**config.mk**
```make
export PLATFORM = ihp-sg13g2
export DESIGN_NAME = dh_mod_reduce_flat
export DESIGN_NICKNAME = d
export VERILOG_FILES = /design/src/rtl/dh_mod_reduce_if.sv /design/src/rtl/dh_mod_reduce.sv /design/src/flat_wrapper.sv
export SDC_FILE = /design/constraint.sdc
export NUM_CORES = 1
export LEC_CHECK = 0
export BUFFER_PORTS_ARGS = -buffer_cell sg13g2_buf_2
export CORE_ASPECT_RATIO = 0.5
export CORE_MARGIN = 20
export CORE_UTILIZATION = 45
export CTS_CLUSTER_SIZE = 6
export DETAILED_ROUTE_END_ITERATION = 6
export PLACE_DENSITY = 0.62
export REMOVE_ABC_BUFFERS = 1
export SYNTH_ARGS = -nofsm -noshare
export SYNTH_HDL_FRONTEND = slang
export SYNTH_SLANG_ARGS = --single-unit
export TNS_END_PERCENT = 30
```
**constraint.sdc**
```tcl
create_clock -name clk -period 2.8 [get_ports clk]
set_input_delay 0.56 -clock clk [delete_from_list [all_inputs] [get_ports clk]]
set_output_delay 0.56 -clock clk [all_outputs]
set_load 0.01 [all_outputs]
```
**src/rtl/dh_mod_reduce_if.sv**
```systemverilog
// Start/done handshake bundle for the modular reduction stage.
// master drives the request side, slave (the reducer) drives results.
interface dh_mod_reduce_if #(
    parameter int DW = 64,
    parameter int MW = 32
);
    logic          start;
    logic [DW-1:0] value;
    logic [MW-1:0] modulus;
    logic [MW-1:0] remainder;
    logic          done;
    logic          busy;
    logic          err;

    modport master (
        output start, value, modulus,
        input  remainder, done, busy, err
    );

    modport slave (
        input  start, value, modulus,
        output remainder, done, busy, err
    );
endinterface

```
**src/rtl/dh_mod_reduce.sv**
```systemverilog
// Bit-serial restoring reduction: remainder = value mod modulus.
// Define DH_MOD_RADIX4_EN to retire two dividend bits per cycle.
module dh_mod_reduce #(
    parameter int DW = 64,
    parameter int MW = 32
) (
    input  logic             clk,
    input  logic             rst,
    dh_mod_reduce_if.slave   bus
);

`ifdef DH_MOD_RADIX4_EN
    localparam int ST = 2;
`else
    localparam int ST = 1;
`endif

    localparam int CW = $clog2(DW + 1);
    localparam logic [CW-1:0] CNT0 = CW'(DW / ST);

    typedef enum logic [1:0] {
        S_IDLE,
        S_CALC,
        S_DONE
    } state_t;

    state_t        state_q, state_d;
    logic [DW-1:0] sh_q, sh_d;
    logic [MW-1:0] m_q, m_d;
    logic [MW-1:0] r_q, r_d;
    logic [CW-1:0] cnt_q, cnt_d;
    logic [MW-1:0] rem_q, rem_d;
    logic          err_q, err_d;
    logic [MW-1:0] r_nx;
    logic [DW-1:0] sh_nx;

    // One restoring step. r < m on entry, so the shifted
    // value fits MW+1 bits and the result fits MW bits.
    function automatic logic [MW-1:0] step(
        input logic [MW-1:0] r,
        input logic          b,
        input logic [MW-1:0] m
    );
        logic [MW:0] t;
        t = {r, b};
        if (t >= {1'b0, m})
            step = MW'(t - {1'b0, m});
        else
            step = t[MW-1:0];
    endfunction

    // Per-cycle partial remainder and dividend shift.
    always_comb begin
`ifdef DH_MOD_RADIX4_EN
        r_nx  = step(step(r_q, sh_q[DW-1], m_q), sh_q[DW-2], m_q);
`else
        r_nx  = step(r_q, sh_q[DW-1], m_q);
`endif
        sh_nx = {sh_q[DW-ST-1:0], {ST{1'b0}}};
    end

    // Next-state and datapath updates.
    always_comb begin
        state_d = state_q;
        sh_d    = sh_q;
        m_d     = m_q;
        r_d     = r_q;
        cnt_d   = cnt_q;
        rem_d   = rem_q;
        err_d   = err_q;
        unique case (state_q)
            S_IDLE: begin
                if (bus.start) begin
                    if (bus.modulus != '0) begin
                        sh_d    = bus.value;
                        m_d     = bus.modulus;
                        r_d     = '0;
                        cnt_d   = CNT0;
                        state_d = S_CALC;
                    end else begin
                        err_d   = 1'b1;
                        rem_d   = '0;
                        state_d = S_DONE;
                    end
                end
            end
            S_CALC: begin
                if (!bus.start) begin
                    state_d = S_IDLE;
                end else begin
                    sh_d  = sh_nx;
                    r_d   = r_nx;
                    cnt_d = cnt_q - CW'(1);
                    if (cnt_q == CW'(1)) begin
                        rem_d   = r_nx;
                        state_d = S_DONE;
                    end
                end
            end
            S_DONE: begin
                if (!bus.start) begin
                    err_d   = 1'b0;
                    state_d = S_IDLE;
                end
            end
            default: state_d = S_IDLE;
        endcase
    end

    // State and datapath registers.
    always_ff @(posedge clk or negedge rst) begin
        if (!rst) begin
            state_q <= S_IDLE;
            sh_q    <= '0;
            m_q     <= '0;
            r_q     <= '0;
            cnt_q   <= '0;
            rem_q   <= '0;
            err_q   <= 1'b0;
        end else begin
            state_q <= state_d;
            sh_q    <= sh_d;
            m_q     <= m_d;
            r_q     <= r_d;
            cnt_q   <= cnt_d;
            rem_q   <= rem_d;
            err_q   <= err_d;
        end
    end

    assign bus.remainder = rem_q;
    assign bus.err       = err_q;
    assign bus.done      = (state_q == S_DONE);
    assign bus.busy      = (state_q == S_CALC);

endmodule

```
**src/flat_wrapper.sv**
```systemverilog
// flat-port wrapper written by rule: the top's interface ports become plain ports
module dh_mod_reduce_flat 
#(
    parameter int DW = 64,
    parameter int MW = 32
)
  (clk, rst, bus_start, bus_value, bus_modulus, bus_remainder, bus_done, bus_busy, bus_err);
  dh_mod_reduce_if #(.DW(DW), .MW(MW)) bus_i ();
  input  logic clk;
  input  logic rst;
  input wire logic [$bits(bus_i.start)-1:0] bus_start;
  input wire logic [$bits(bus_i.value)-1:0] bus_value;
  input wire logic [$bits(bus_i.modulus)-1:0] bus_modulus;
  output wire logic [$bits(bus_i.remainder)-1:0] bus_remainder;
  output wire logic [$bits(bus_i.done)-1:0] bus_done;
  output wire logic [$bits(bus_i.busy)-1:0] bus_busy;
  output wire logic [$bits(bus_i.err)-1:0] bus_err;
  assign bus_i.start = bus_start;
  assign bus_i.value = bus_value;
  assign bus_i.modulus = bus_modulus;
  assign bus_remainder = bus_i.remainder;
  assign bus_done = bus_i.done;
  assign bus_busy = bus_i.busy;
  assign bus_err = bus_i.err;
  dh_mod_reduce #(.DW(DW), .MW(MW)) u_core (.clk(clk), .rst(rst), .bus(bus_i));
endmodule
```
==> metrics.md, run 1 <==
| Metric | Value |
|---|---|
| Grt total ovfl | 0 |
| MaxCap Viol Count | 0 |
| Leakage | 1180 nW |
| WL/cell | 27.4 µm |
| First-pass DRT Iterations | 5 |
| Longest Clk Path Bufs | 3 |
| Die Wd | 318 µm |
| Layout cell share with drive strength beyond 1 | 16.0% |
| Syn Std Cell Area | 0.0174 mm² |
| Post-CTS Resized | 0 |
| # IOs | 134 |
| Gate power share | 10.9% |
| Status | complete, but fails checks |
| Syn Area/Cell | 15.3 µm² |
| Final #Nets | 1456 |
| Vias per inst | 6.18 |
| Post-synthesis register bit count | 170 |
| Core Area | 0.0378 mm² |
| N_diodes | 0 |
| Max-slew violations | 0 |
| Top FF cell, synth | dfrbpq_1 |
| Gpl congestion | 0.498 |
| Worst Setup End Kind | register |
| Die Area | 0.0569 mm² |
| Slew @ Worst Pin | 0.432 ns |
| Placed insts | 1306 |
| Largest net degree at the start of global routing | 17 |
| RSZ-0062 raised after global routing | false |
| Setup violators final | 0 |
| Area Overhead vs Synth | 21.1% |
| Setup bufs post-CTS | 0 |
| Post-Synthesis Cells | 1134 |
| Final Hold Vio Count | 0 |
| Max-fanout violation count | 1 |
| Tap cells | 0 |
| FP Rows | 36 |
| Distinct cells, synth | 36 |
| ANT nets after route | 0 |
| Crit Path Max Fanout | 8 |
| Final period util | 89.8% |
| Via count | 8431 |
| Hold slack | 0.277 ns |
| Register area share after synthesis | 47.9% |
| Arrival @ worst endpoint | 2.67 ns |
| Top cells by area, synth | dfrbpq_1 48%, o21ai_1 9.2%, nand2_1 7.6%, a21oi_1 5.1%, and2_1 3.7% |
| Area share of the leading cell type in the synthesized netlist | 47.9% |
| Failing checks | max-fanout violations |
| Critical path class | reg -> reg |
| GRT Total Usage | 8.68% |
| Net load switching power | 0.00162 W |
| Antenna violations before repair | 0 |
| Max rail drop VDD | 11.1 mV |
| DRT Wirelength | 37.4 mm |
| First-pass GRT wire length | 58.8 mm |
| Pwr Density | 390 mW/mm² |
| Top cell type by total area after synthesis | dfrbpq_1 |
| Vert. Die Dim | 179 µm |
| Synthesis warning total | 1 |
| Post-route DRC | 0 |
| Port Buf Inserts | 133 |
| DP Wirelength | 29.5 mm |
| Reg power frac | 46.4% |
| Clk pwr share | 42.6% |
| F_max | 0.398 GHz |
| Worst setup path start | u_core.m_q[8] |
| Skew-Pair Late Insertion Delay | 0.29 ns |
| RR Startpoint | u_core.m_q[8] |
| Period minus WS final | 2.51 ns |
| Non-Filler Instances | 1365 |
| Initial Utilization | 46.1% |
| P_int | 0.00660 W |
| Switching share of power | 19.7% |
| HP Class | reg -> reg |
| Required @ worst endpoint | 2.96 ns |
| Initial drt markers | 366 |
| Crit path launch type | register |
| CTS Hold Buffers Added | 0 |
| Cts bufs inserted | 49 |
| CTS tree | built |
| Clock sink total | 170 |
| Hold path startpoint | u_core.bus.remainder[14] |
| Clock transition at the register clock pins on the worst setup and hold paths after CTS | 0.02 ns |
| Commonest cells in the netlist | 182 x nand2_1, 176 x o21ai_1, 170 x dfrbpq_1, 97 x a21oi_1, 70 x and2_1 |
| Clock skew | 0.00579 ns |
| Most frequent cell after synthesis | nand2_1 |
| Slew margin rel. | 82.8% |
| Number of global-route vias before repair | 8806 |
| Clock Tree Root | buf_16 |
| H-Tree Depth | 5 |
power by group through the flow:
stage	sequential, W	clock (W)	combinational [W]
final	0.00382	0.00351	0.000900
after global routing	0.00384	0.00363	0.00101
after CTS	0.00382	0.00352	0.000901
after detailed placement	0.00384	0	0.000893
after global placement	0.00383	0	0.000880
after floorplan	0.00379	0	0.000587
cell families (layout without fill, tap and decap cells):
logic type,count (synthesis),after routing,synth area share [%]
buffers and inverters,125,356,5.94
xor gates and xnor gates,63,63,5.26
AOI/OAI and AO/OA,300,300,16.4
muxes,20,20,2.09
and+or+nand+nor,456,456,22.4
DFF,170,170,47.9
cells in the final DEF (no fill, tap or decap), types with 20 or more instances in the layout:
cell type	instances
nand2_1	182
o21ai_1	176
dfrbpq_1	170
buf_2	152
a21oi_1	97
buf_1	96
and2_1	70
inv_1	51
buf_16	49
nand2b_1	43
xnor2_1	38
nand3_1	34
nor2_1	32
xor2_1	25
nor2b_1	23
mux2_1	20
critical path, stage by stage (launching register included):
cell	delay, ns
dfrbpq_1	0.27
xnor2_1	0.13
nand4_1	0.24
nor3_2	0.18
a21oi_2	0.10
a21oi_2	0.12
a21o_2	0.15
a221oi_1	0.12
o21ai_1	0.38
buf_2	0.24
buf_1	0.12
nand3_1	0.10
xnor2_1	0.12
o21ai_1	0.10
per-layer routing:
metal	wire length (µm)	global-route usage, %
Metal4	945	0.0311
Metal5	0	0
Metal2	20800	22.4
Metal3	15700	13.4
cell type report:
cell class | count | area, µm²
clock buffer | 49 | 2220
inverter | 41 | 223
fill | 2095 | 16700
multi-input combinational | 839 | 8030
timing repair buffer | 256 | 2200
clock inverter | 10 | 54.4
sequential | 170 | 8330
flip-flops by register name, summed over array words and instances, names as in the netlist:
register              count
u_core.m_q               32
u_core.cnt_q              7
u_core.bus.err            1
u_core.state_q            2
u_core.bus.remainder     32
u_core.r_q               32
u_core.sh_q              64
worst paths after layout:
kind                                                  to  slack (ns)  cells past startpoint
worst max-delay path                      u_core.r_q[10]        0.29                     13
worst min-delay path            u_core.bus.remainder[14]        0.28                      2
worst max register to register            u_core.r_q[10]        0.29                     13
worst min register to register  u_core.bus.remainder[14]        0.28                      2
max in group asynchronous       u_core.bus.remainder[21]        1.51                      4
min in group asynchronous       u_core.bus.remainder[13]        0.52                      1
metrics by stage:
| stage | cell area [µm²] | total power (W) | setup WS (ns) | TNS (ns) | utilization (%) |
|---|---|---|---|---|---|
| CTS | 21100 | 0.00824 | 0.356 | 0 | 55.8 |
| global placement | 18800 | 0.00471 | 0.0927 | 0 | 49.7 |
| floorplan | 16600 | 0.00438 | -0.647 | -59.62 | - |
| finish | 21100 | 0.00822 | 0.285 | 0 | 55.8 |
| detailed placement | 18800 | 0.00473 | 0.0772 | 0 | 49.7 |
| global route | 21100 | 0.00848 | 0.136 | 0 | 55.8 |
No activity file was read; power rests on OpenSTA's default activity.
==> run 2, diff against run 1 <==
--- a/config.mk
+++ b/config.mk
@@ -6,12 +6,13 @@
 export NUM_CORES = 1
 export LEC_CHECK = 0
 export BUFFER_PORTS_ARGS = -buffer_cell sg13g2_buf_2
+export CAP_MARGIN = 20
 export CORE_ASPECT_RATIO = 0.5
 export CORE_MARGIN = 20
-export CORE_UTILIZATION = 45
+export CORE_UTILIZATION = 59
 export CTS_CLUSTER_SIZE = 6
 export DETAILED_ROUTE_END_ITERATION = 6
-export PLACE_DENSITY = 0.62
+export PLACE_DENSITY = 0.79
 export REMOVE_ABC_BUFFERS = 1
 export SYNTH_ARGS = -nofsm -noshare
 export SYNTH_HDL_FRONTEND = slang
==> metrics.md, run 2 (synthesis results as in run 1) <==
| Metric | Value |
|---|---|
| Status | complete, but fails checks (unchanged) |
| Failing checks | max-fanout violations (unchanged) |
| FP Rows | 31 (was 36) |
| Clock transition at the register clock pins on the worst setup and hold paths after CTS | 0.03 ns (was 0.02 ns) |
| Largest net degree at the start of global routing | 17 (unchanged) |
| P_int | 0.00574 W (was 0.00660 W) |
| Port Buf Inserts | 133 (unchanged) |
| CTS tree | built (unchanged) |
| Number of global-route vias before repair | 8875 (was 8806) |
| Critical path class | reg -> reg (unchanged) |
| Die Area | 0.0456 mm² (was 0.0569 mm²) |
| Crit path max-delay cell type | dfrbpq_1 (was o21ai_1) |
| ANT nets after route | 0 (unchanged) |
| CTS Hold Buffers Added | 0 (unchanged) |
| Cts bufs inserted | 49 (unchanged) |
| Post-CTS Resized | 0 (unchanged) |
| DR top layer | Metal5 (was Metal4) |
| Core Area | 0.0284 mm² (was 0.0378 mm²) |
| # IOs | 134 (unchanged) |
| Initial Utilization | 61.2% (was 46.1%) |
| Commonest non-fill, non-tap cells in the layout | 182 x nand2_1, 176 x o21ai_1, 170 x dfrbpq_1 (unchanged) |
| Clock Tree Root | buf_8 (was buf_16) |
| Period minus WS final | 2.49 ns (was 2.51 ns) |
| Final period util | 88.9% (was 89.8%) |
| Required @ worst endpoint | 3.02 ns (was 2.96 ns) |
| DR WL Metal4 | 1.73 mm (was 945 µm) |
| Die Wd | 283 µm (was 318 µm) |
| RSZ-0062 raised after global routing | false (unchanged) |
| Metal3 Wirelength | 15.0 mm (was 15.7 mm) |
| Worst Setup End Kind | register (unchanged) |
| Setup_tns | 0 ns (unchanged) |
| Non-Filler Instances | 1359 (was 1365) |
| Max FFs per register | 64 (unchanged) |
| H-Tree Depth | 5 (unchanged) |
| First-pass DRT Iterations | 4 (was 5) |
| MaxCap Viol Count | 0 (unchanged) |
| First-pass GRT wire length | 57.7 mm (was 58.8 mm) |
| Max-fanout violation count | 1 (unchanged) |
| N_diodes | 0 (unchanged) |
| GRT Total Usage | 10.5% (was 8.68%) |
| Via count | 8739 (was 8431) |
| CP cell instances | xnor2_1 > nand4_1 > nor3_2 > a21oi_2 > a21oi_2 > a21o_2 > a221oi_1 > o21ai_1 > buf_1 > buf_1 > nand3_1 > xor2_1 > o21ai_1 (was xnor2_1 > nand4_1 > nor3_2 > a21oi_2 > a21oi_2 > a21o_2 > a221oi_1 > o21ai_1 > buf_2 > buf_1 > nand3_1 > xnor2_1 > o21ai_1) |
| Area Overhead vs Synth | 16.4% (was 21.1%) |
| Fillcell total | 1343 (was 2095) |
| Most common cell after layout, fill and taps aside | nand2_1 (unchanged) |
| HP Class | reg -> reg (unchanged) |
| Max rail drop VDD | 7.73 mV (was 11.1 mV) |
| Net load switching power | 0.00149 W (was 0.00162 W) |
| Pwr Density | 357 mW/mm² (was 390 mW/mm²) |
| Reg power frac | 52.8% (was 46.4%) |
| Switching share of power | 20.6% (was 19.7%) |
| Vert. Die Dim | 161 µm (was 179 µm) |
| Clock sink total | 170 (unchanged) |
| Total power | 0.00723 W (was 0.00822 W) |
| Slew margin rel. | 86.2% (was 82.8%) |
| DRT Wirelength | 36.4 mm (was 37.4 mm) |
| Initial drt markers | 452 (was 366) |
| WL/cell | 26.8 µm (was 27.4 µm) |
| Layout cell share with drive strength beyond 1 | 15.1% (was 16.0%) |
| F_max | 0.402 GHz (was 0.398 GHz) |
| Placed insts | 1300 (was 1306) |
| Gate power share | 12.4% (was 10.9%) |
| CP peak stage delay | 0.29 ns (was 0.38 ns) |
| Max-slew violations | 0 (unchanged) |
| Crit path launch type | register (unchanged) |
| Leakage | 643 nW (was 1180 nW) |
| Clock skew | 0.00666 ns (was 0.00579 ns) |
| Longest Clk Path Bufs | 3 (unchanged) |
| Skew-Pair Late Insertion Delay | 0.37 ns (was 0.29 ns) |
| Vias per inst | 6.43 (was 6.18) |
| DP Wirelength | 28.1 mm (was 29.5 mm) |
| Antenna violations before repair | 0 (unchanged) |
| Setup bufs post-CTS | 0 (unchanged) |
| Grt total ovfl | 0 (unchanged) |
| Final #Nets | 1450 (was 1456) |
| Crit Path Max Fanout | 8 (unchanged) |
| Final Hold Vio Count | 0 (unchanged) |
| Tap cells | 0 (unchanged) |
| Post-route DRC | 0 (unchanged) |
| Setup violators final | 0 (unchanged) |
| Reg with most FFs | u_core.sh_q (unchanged) |
| Gpl congestion | 0.514 (was 0.498) |
| Slew @ Worst Pin | 0.345 ns (was 0.432 ns) |
| Utilization after layout | 71.2% (was 55.8%) |
| Arrival @ worst endpoint | 2.71 ns (was 2.67 ns) |
| WL Metal2 | 19.6 mm (was 20.8 mm) |
| Clk pwr share | 34.8% (was 42.6%) |
==> run 2: worst max-delay path, delay by kind of cell (launching register included) <==
kind | cells | cell delay (ns)
AOI/OAI and AO/OA | 6 | 0.85
and+or+nand+nor | 3 | 0.49
buffers and inverters | 2 | 0.44
DFF | 1 | 0.29
xor gates and xnor gates | 2 | 0.28
==> run 2: cell type report <==
| cell class | count | area (µm²) | area share, % |
|---|---|---|---|
| multi-input cells | 839 | 8030 | 39.7 |
| clock buffers | 49 | 1500 | 7.43 |
| inverters | 41 | 223 | 1.10 |
| flip-flops and latches | 170 | 8330 | 41.2 |
| clock inverters | 10 | 54.4 | 0.269 |
| repair buffers | 250 | 2090 | 10.3 |
==> run 2: power groups by stage <==
stage | Combinational [W] | Clock [W] | Sequential [W]
final | 0.000893 | 0.00252 | 0.00382
after CTS | 0.000883 | 0.00253 | 0.00382
after floorplan | 0.000587 | 0 | 0.00379
after global routing | 0.000986 | 0.00265 | 0.00384
after global placement | 0.000841 | 0 | 0.00383
after detailed placement | 0.000871 | 0 | 0.00384
==> run 2: routing by layer <==
metal | vias up | GRT usage, %
Metal5 | - | 0
Metal4 | 7 | 0.749
Metal3 | 279 | 15.6
Metal2 | 4048 | 26.9
Metal1 | 4405 | -
==> run 2: path summary, 6_finish.rpt <==
kind	cells after the start	endpoint	from	slack, ns
worst min register to register	2	u_core.bus.remainder[15]	u_core.bus.remainder[15]	0.28
worst min-delay path	2	u_core.bus.remainder[15]	u_core.bus.remainder[15]	0.28
worst max-delay path	13	u_core.bus.remainder[5]	u_core.m_q[8]	0.31
min in group asynchronous	1	u_core.bus.remainder[16]	rst	0.44
max in group asynchronous	4	u_core.sh_q[15]	rst	1.54
worst max register to register	13	u_core.bus.remainder[5]	u_core.m_q[8]	0.31
==> run 2: stage by stage <==
step	setup WS [ns]	hold slack, ns	instance area (µm²)
final	0.311	0.279	20200
after global routing	0.160	0.294	20200
after CTS	0.360	0.282	20200
after detailed placement	0.0835	0.275	18700
after global placement	0.169	0.271	18700
after floorplan	-0.647	0.262	16600
==> run 3, diff against run 2 <==
==> constraint.sdc (replaced) <==
create_clock -name clk -period 2.8 [get_ports clk]
set_input_delay 0 -clock clk [delete_from_list [all_inputs] [get_ports clk]]
set_output_delay 0 -clock clk [all_outputs]
set_load 0.01 [all_outputs]
==> metrics.md, run 3 (synthesis results as in run 1) <==
| Metric | Value |
|---|---|
| Status | complete, but fails checks (unchanged) |
| Failing checks | max-fanout violations (unchanged) |
| Reg with most FFs | u_core.sh_q (unchanged) |
| F_max | 0.398 GHz (was 0.402 GHz) |
| Period minus WS final | 2.51 ns (was 2.49 ns) |
| Required @ worst endpoint | 3.00 ns (was 3.02 ns) |
| Clock skew | 0.0123 ns (was 0.00666 ns) |
| Pwr Density | 338 mW/mm² (was 357 mW/mm²) |
| Die Wd | 283 µm (unchanged) |
| # IOs | 134 (unchanged) |
| Final Hold Vio Count | 0 (unchanged) |
| Slew margin rel. | 79.9% (was 86.2%) |
| Gate power share | 13.3% (was 12.4%) |
| Utilization after layout | 76.7% (was 71.2%) |
| Die Area | 0.0456 mm² (unchanged) |
| Setup violators final | 0 (unchanged) |
| Final #Nets | 1546 (was 1450) |
| Clock Tree Root | buf_8 (unchanged) |
| Post-CTS Resized | 0 (unchanged) |
| R2r setup slk | 0.29 ns (was 0.31 ns) |
| Clk pwr share | 34.8% (about the same) |
| RR Startpoint | u_core.m_q[9] (was u_core.m_q[8]) |
| Fillcell total | 1153 (was 1343) |
| Final Cell Area | 0.0218 mm² (was 0.0202 mm²) |
| Non-Filler Instances | 1455 (was 1359) |
| Worst setup path start | u_core.m_q[9] (was u_core.m_q[8]) |
| Clock sink total | 170 (unchanged) |
| Commonest non-fill, non-tap cells in the layout | 182 x nand2_1, 176 x o21ai_1, 170 x dfrbpq_1 (unchanged) |
| Seq. cell area | 0.00833 mm² (unchanged) |
| Final period util | 89.8% (was 88.9%) |
| Worst Setup End Kind | register (unchanged) |
| Worst r2r dst | u_core.bus.remainder[20] (was u_core.bus.remainder[5]) |
| Critical path class | reg -> reg (unchanged) |
| Multi-input logic area | 0.00803 mm² (unchanged) |
| HP Class | in -> reg (was reg -> reg) |
| Cts bufs inserted | 49 (unchanged) |
| MaxCap Viol Count | 0 (unchanged) |
| Vias per inst | 6.50 (was 6.43) |
| Switching share of power | 21.1% (was 20.6%) |
| Cell Area, Placed | 0.0186 mm² (was 0.0187 mm²) |
| Max-slew violations | 0 (unchanged) |
| Longest Clk Path Bufs | 3 (unchanged) |
| Max rail drop VDD | 5.69 mV (was 7.73 mV) |
| Hold path startpoint | bus_modulus[30] (was u_core.bus.remainder[15]) |
| Clock transition at the register clock pins on the worst setup and hold paths after CTS | 0.04 ns (was 0.03 ns) |
| Reg power frac | 51.9% (was 52.8%) |
| Arrival @ worst endpoint | 2.71 ns (about the same) |
| Initial drt markers | 718 (was 452) |
| Max FFs per register | 64 (unchanged) |
| Core Area | 0.0284 mm² (unchanged) |
| Area Overhead vs Synth | 25.4% (was 16.4%) |
| Crit path launch type | register (unchanged) |
| Net load switching power | 0.00155 W (was 0.00149 W) |
| Gpl congestion | 0.501 (was 0.514) |
| Slew @ Worst Pin | 0.505 ns (was 0.345 ns) |
| Max-fanout violation count | 1 (unchanged) |
| Tap cells | 0 (unchanged) |
| Number of global-route vias before repair | 9235 (was 8875) |
| DRT Wirelength | 39.8 mm (was 36.4 mm) |
| Initial Utilization | 61.2% (unchanged) |
| Antenna violations before repair | 0 (unchanged) |
| Hold path cells | 4 (was 2) |
| N_diodes | 0 (unchanged) |
| Most common cell after layout, fill and taps aside | nand2_1 (unchanged) |
| H-Tree Depth | 5 (unchanged) |
| Crit Path Max Fanout | 8 (unchanged) |
| P_int | 0.00581 W (was 0.00574 W) |
| Placed insts | 1298 (was 1300) |
| Grt total ovfl | 0 (unchanged) |
| Total power | 0.00736 W (was 0.00723 W) |
| Largest net degree at the start of global routing | 17 (unchanged) |
| First-pass GRT wire length | 62.4 mm (was 57.7 mm) |
| Via count | 9460 (was 8739) |
| RSZ-0062 raised after global routing | false (unchanged) |
| Layout cell share with drive strength beyond 1 | 13.6% (was 15.1%) |
| WL/cell | 27.3 µm (was 26.8 µm) |
| ANT nets after route | 0 (unchanged) |
| DP Wirelength | 28.1 mm (about the same) |
| Skew-Pair Late Insertion Delay | 0.37 ns (about the same) |
| Worst Hold Path EP | u_core.m_q[30] (was u_core.bus.remainder[15]) |
| Post-route DRC | 0 (unchanged) |
| Leakage | 599 nW (was 643 nW) |
| GRT Total Usage | 11.4% (was 10.5%) |
| First-pass DRT Iterations | 5 (was 4) |
| CTS tree | built (unchanged) |
| FP Rows | 31 (unchanged) |
| Cell depth of the worst flop-to-flop path | 12 (was 13) |
| Vert. Die Dim | 161 µm (unchanged) |
| Port Buf Inserts | 133 (unchanged) |
==> run 3: cell count changes in the layout (fill, tap and decap cells not counted) <==
| cell | before | now |
|---|---|---|
| dlygate4sd3_1 | 0 | 98 |
| buf_2 | 145 | 137 |
| buf_1 | 104 | 109 |
| buf_4 | 0 | 2 |
| buf_8 | 34 | 33 |
==> run 3: power groups by stage <==
stage               clock (W)  combinational, W  sequential, W
global placement            0          0.000838        0.00382
finish                0.00256          0.000977        0.00382
detailed placement          0          0.000863        0.00384
floorplan                   0          0.000587        0.00379
CTS                   0.00255          0.000954        0.00381
global route          0.00267           0.00107        0.00384
==> run 3: routing by layer <==
layer / routed length (µm) / vias up / track usage (%) / part of all wire (%)
Metal4: 2400 / 13 / 0.231 / 6.0
Metal3: 15400 / 412 / 15.7 / 39
Metal1: - / 4590 / - / -
Metal5: 81 / - / 0 / 0.20
Metal2: 21800 / 4445 / 31.5 / 55
==> run 3: worst max-delay path, cell delays in order, from the launching register on <==
cell and delay [ns]:
dfrbpq_1 0.26, nor2b_2 0.16, nor3_1 0.06, or3_1 0.16, a221oi_1 0.33, a21oi_2 0.18
a21o_2 0.20, a221oi_1 0.22, o21ai_1 0.15, buf_1 0.20, nand3_1 0.09, xnor2_1 0.11
o21ai_1 0.22
==> run 3: timing repair <==
action | CTS | global route
setup buffers | 0 | 0
hold buffers | 98 | 0
endpoints found under the hold margin | 101 | 0
setup endpoints to repair | 0 | 0
==> run 3: metrics by stage <==
| stage | setup TNS, ns | hold slack [ns] | setup WS (ns) |
|---|---|---|---|
| after floorplan | -36.54 | 0.0865 | -0.603 |
| after global placement | 0 | 0.175 | 0.516 |
| after detailed placement | 0 | 0.179 | 0.371 |
| after CTS | 0 | 0.162 | 0.343 |
| after global routing | 0 | 0.162 | 0.147 |
| final | 0 | 0.177 | 0.287 |
==> run 3: area by class of cell <==
class | count | area share (%)
clock buffers | 49 | 6.90
clock inverters | 10 | 0.250
inverters | 41 | 1.02
multi-input cells | 839 | 36.8
flip-flops and latches | 170 | 38.2
repair buffers | 346 | 16.8
==> run 3: worst max-delay path by stage <==
stage	to	slack, ns	cells past startpoint
after floorplan	u_core.bus.remainder[18]	-0.60	4
after global placement	u_core.r_q[4]	0.52	13
after detailed placement	u_core.r_q[12]	0.37	13
after CTS	u_core.bus.remainder[6]	0.34	13
after global routing	u_core.r_q[4]	0.15	13
final	u_core.bus.remainder[20]	0.29	12
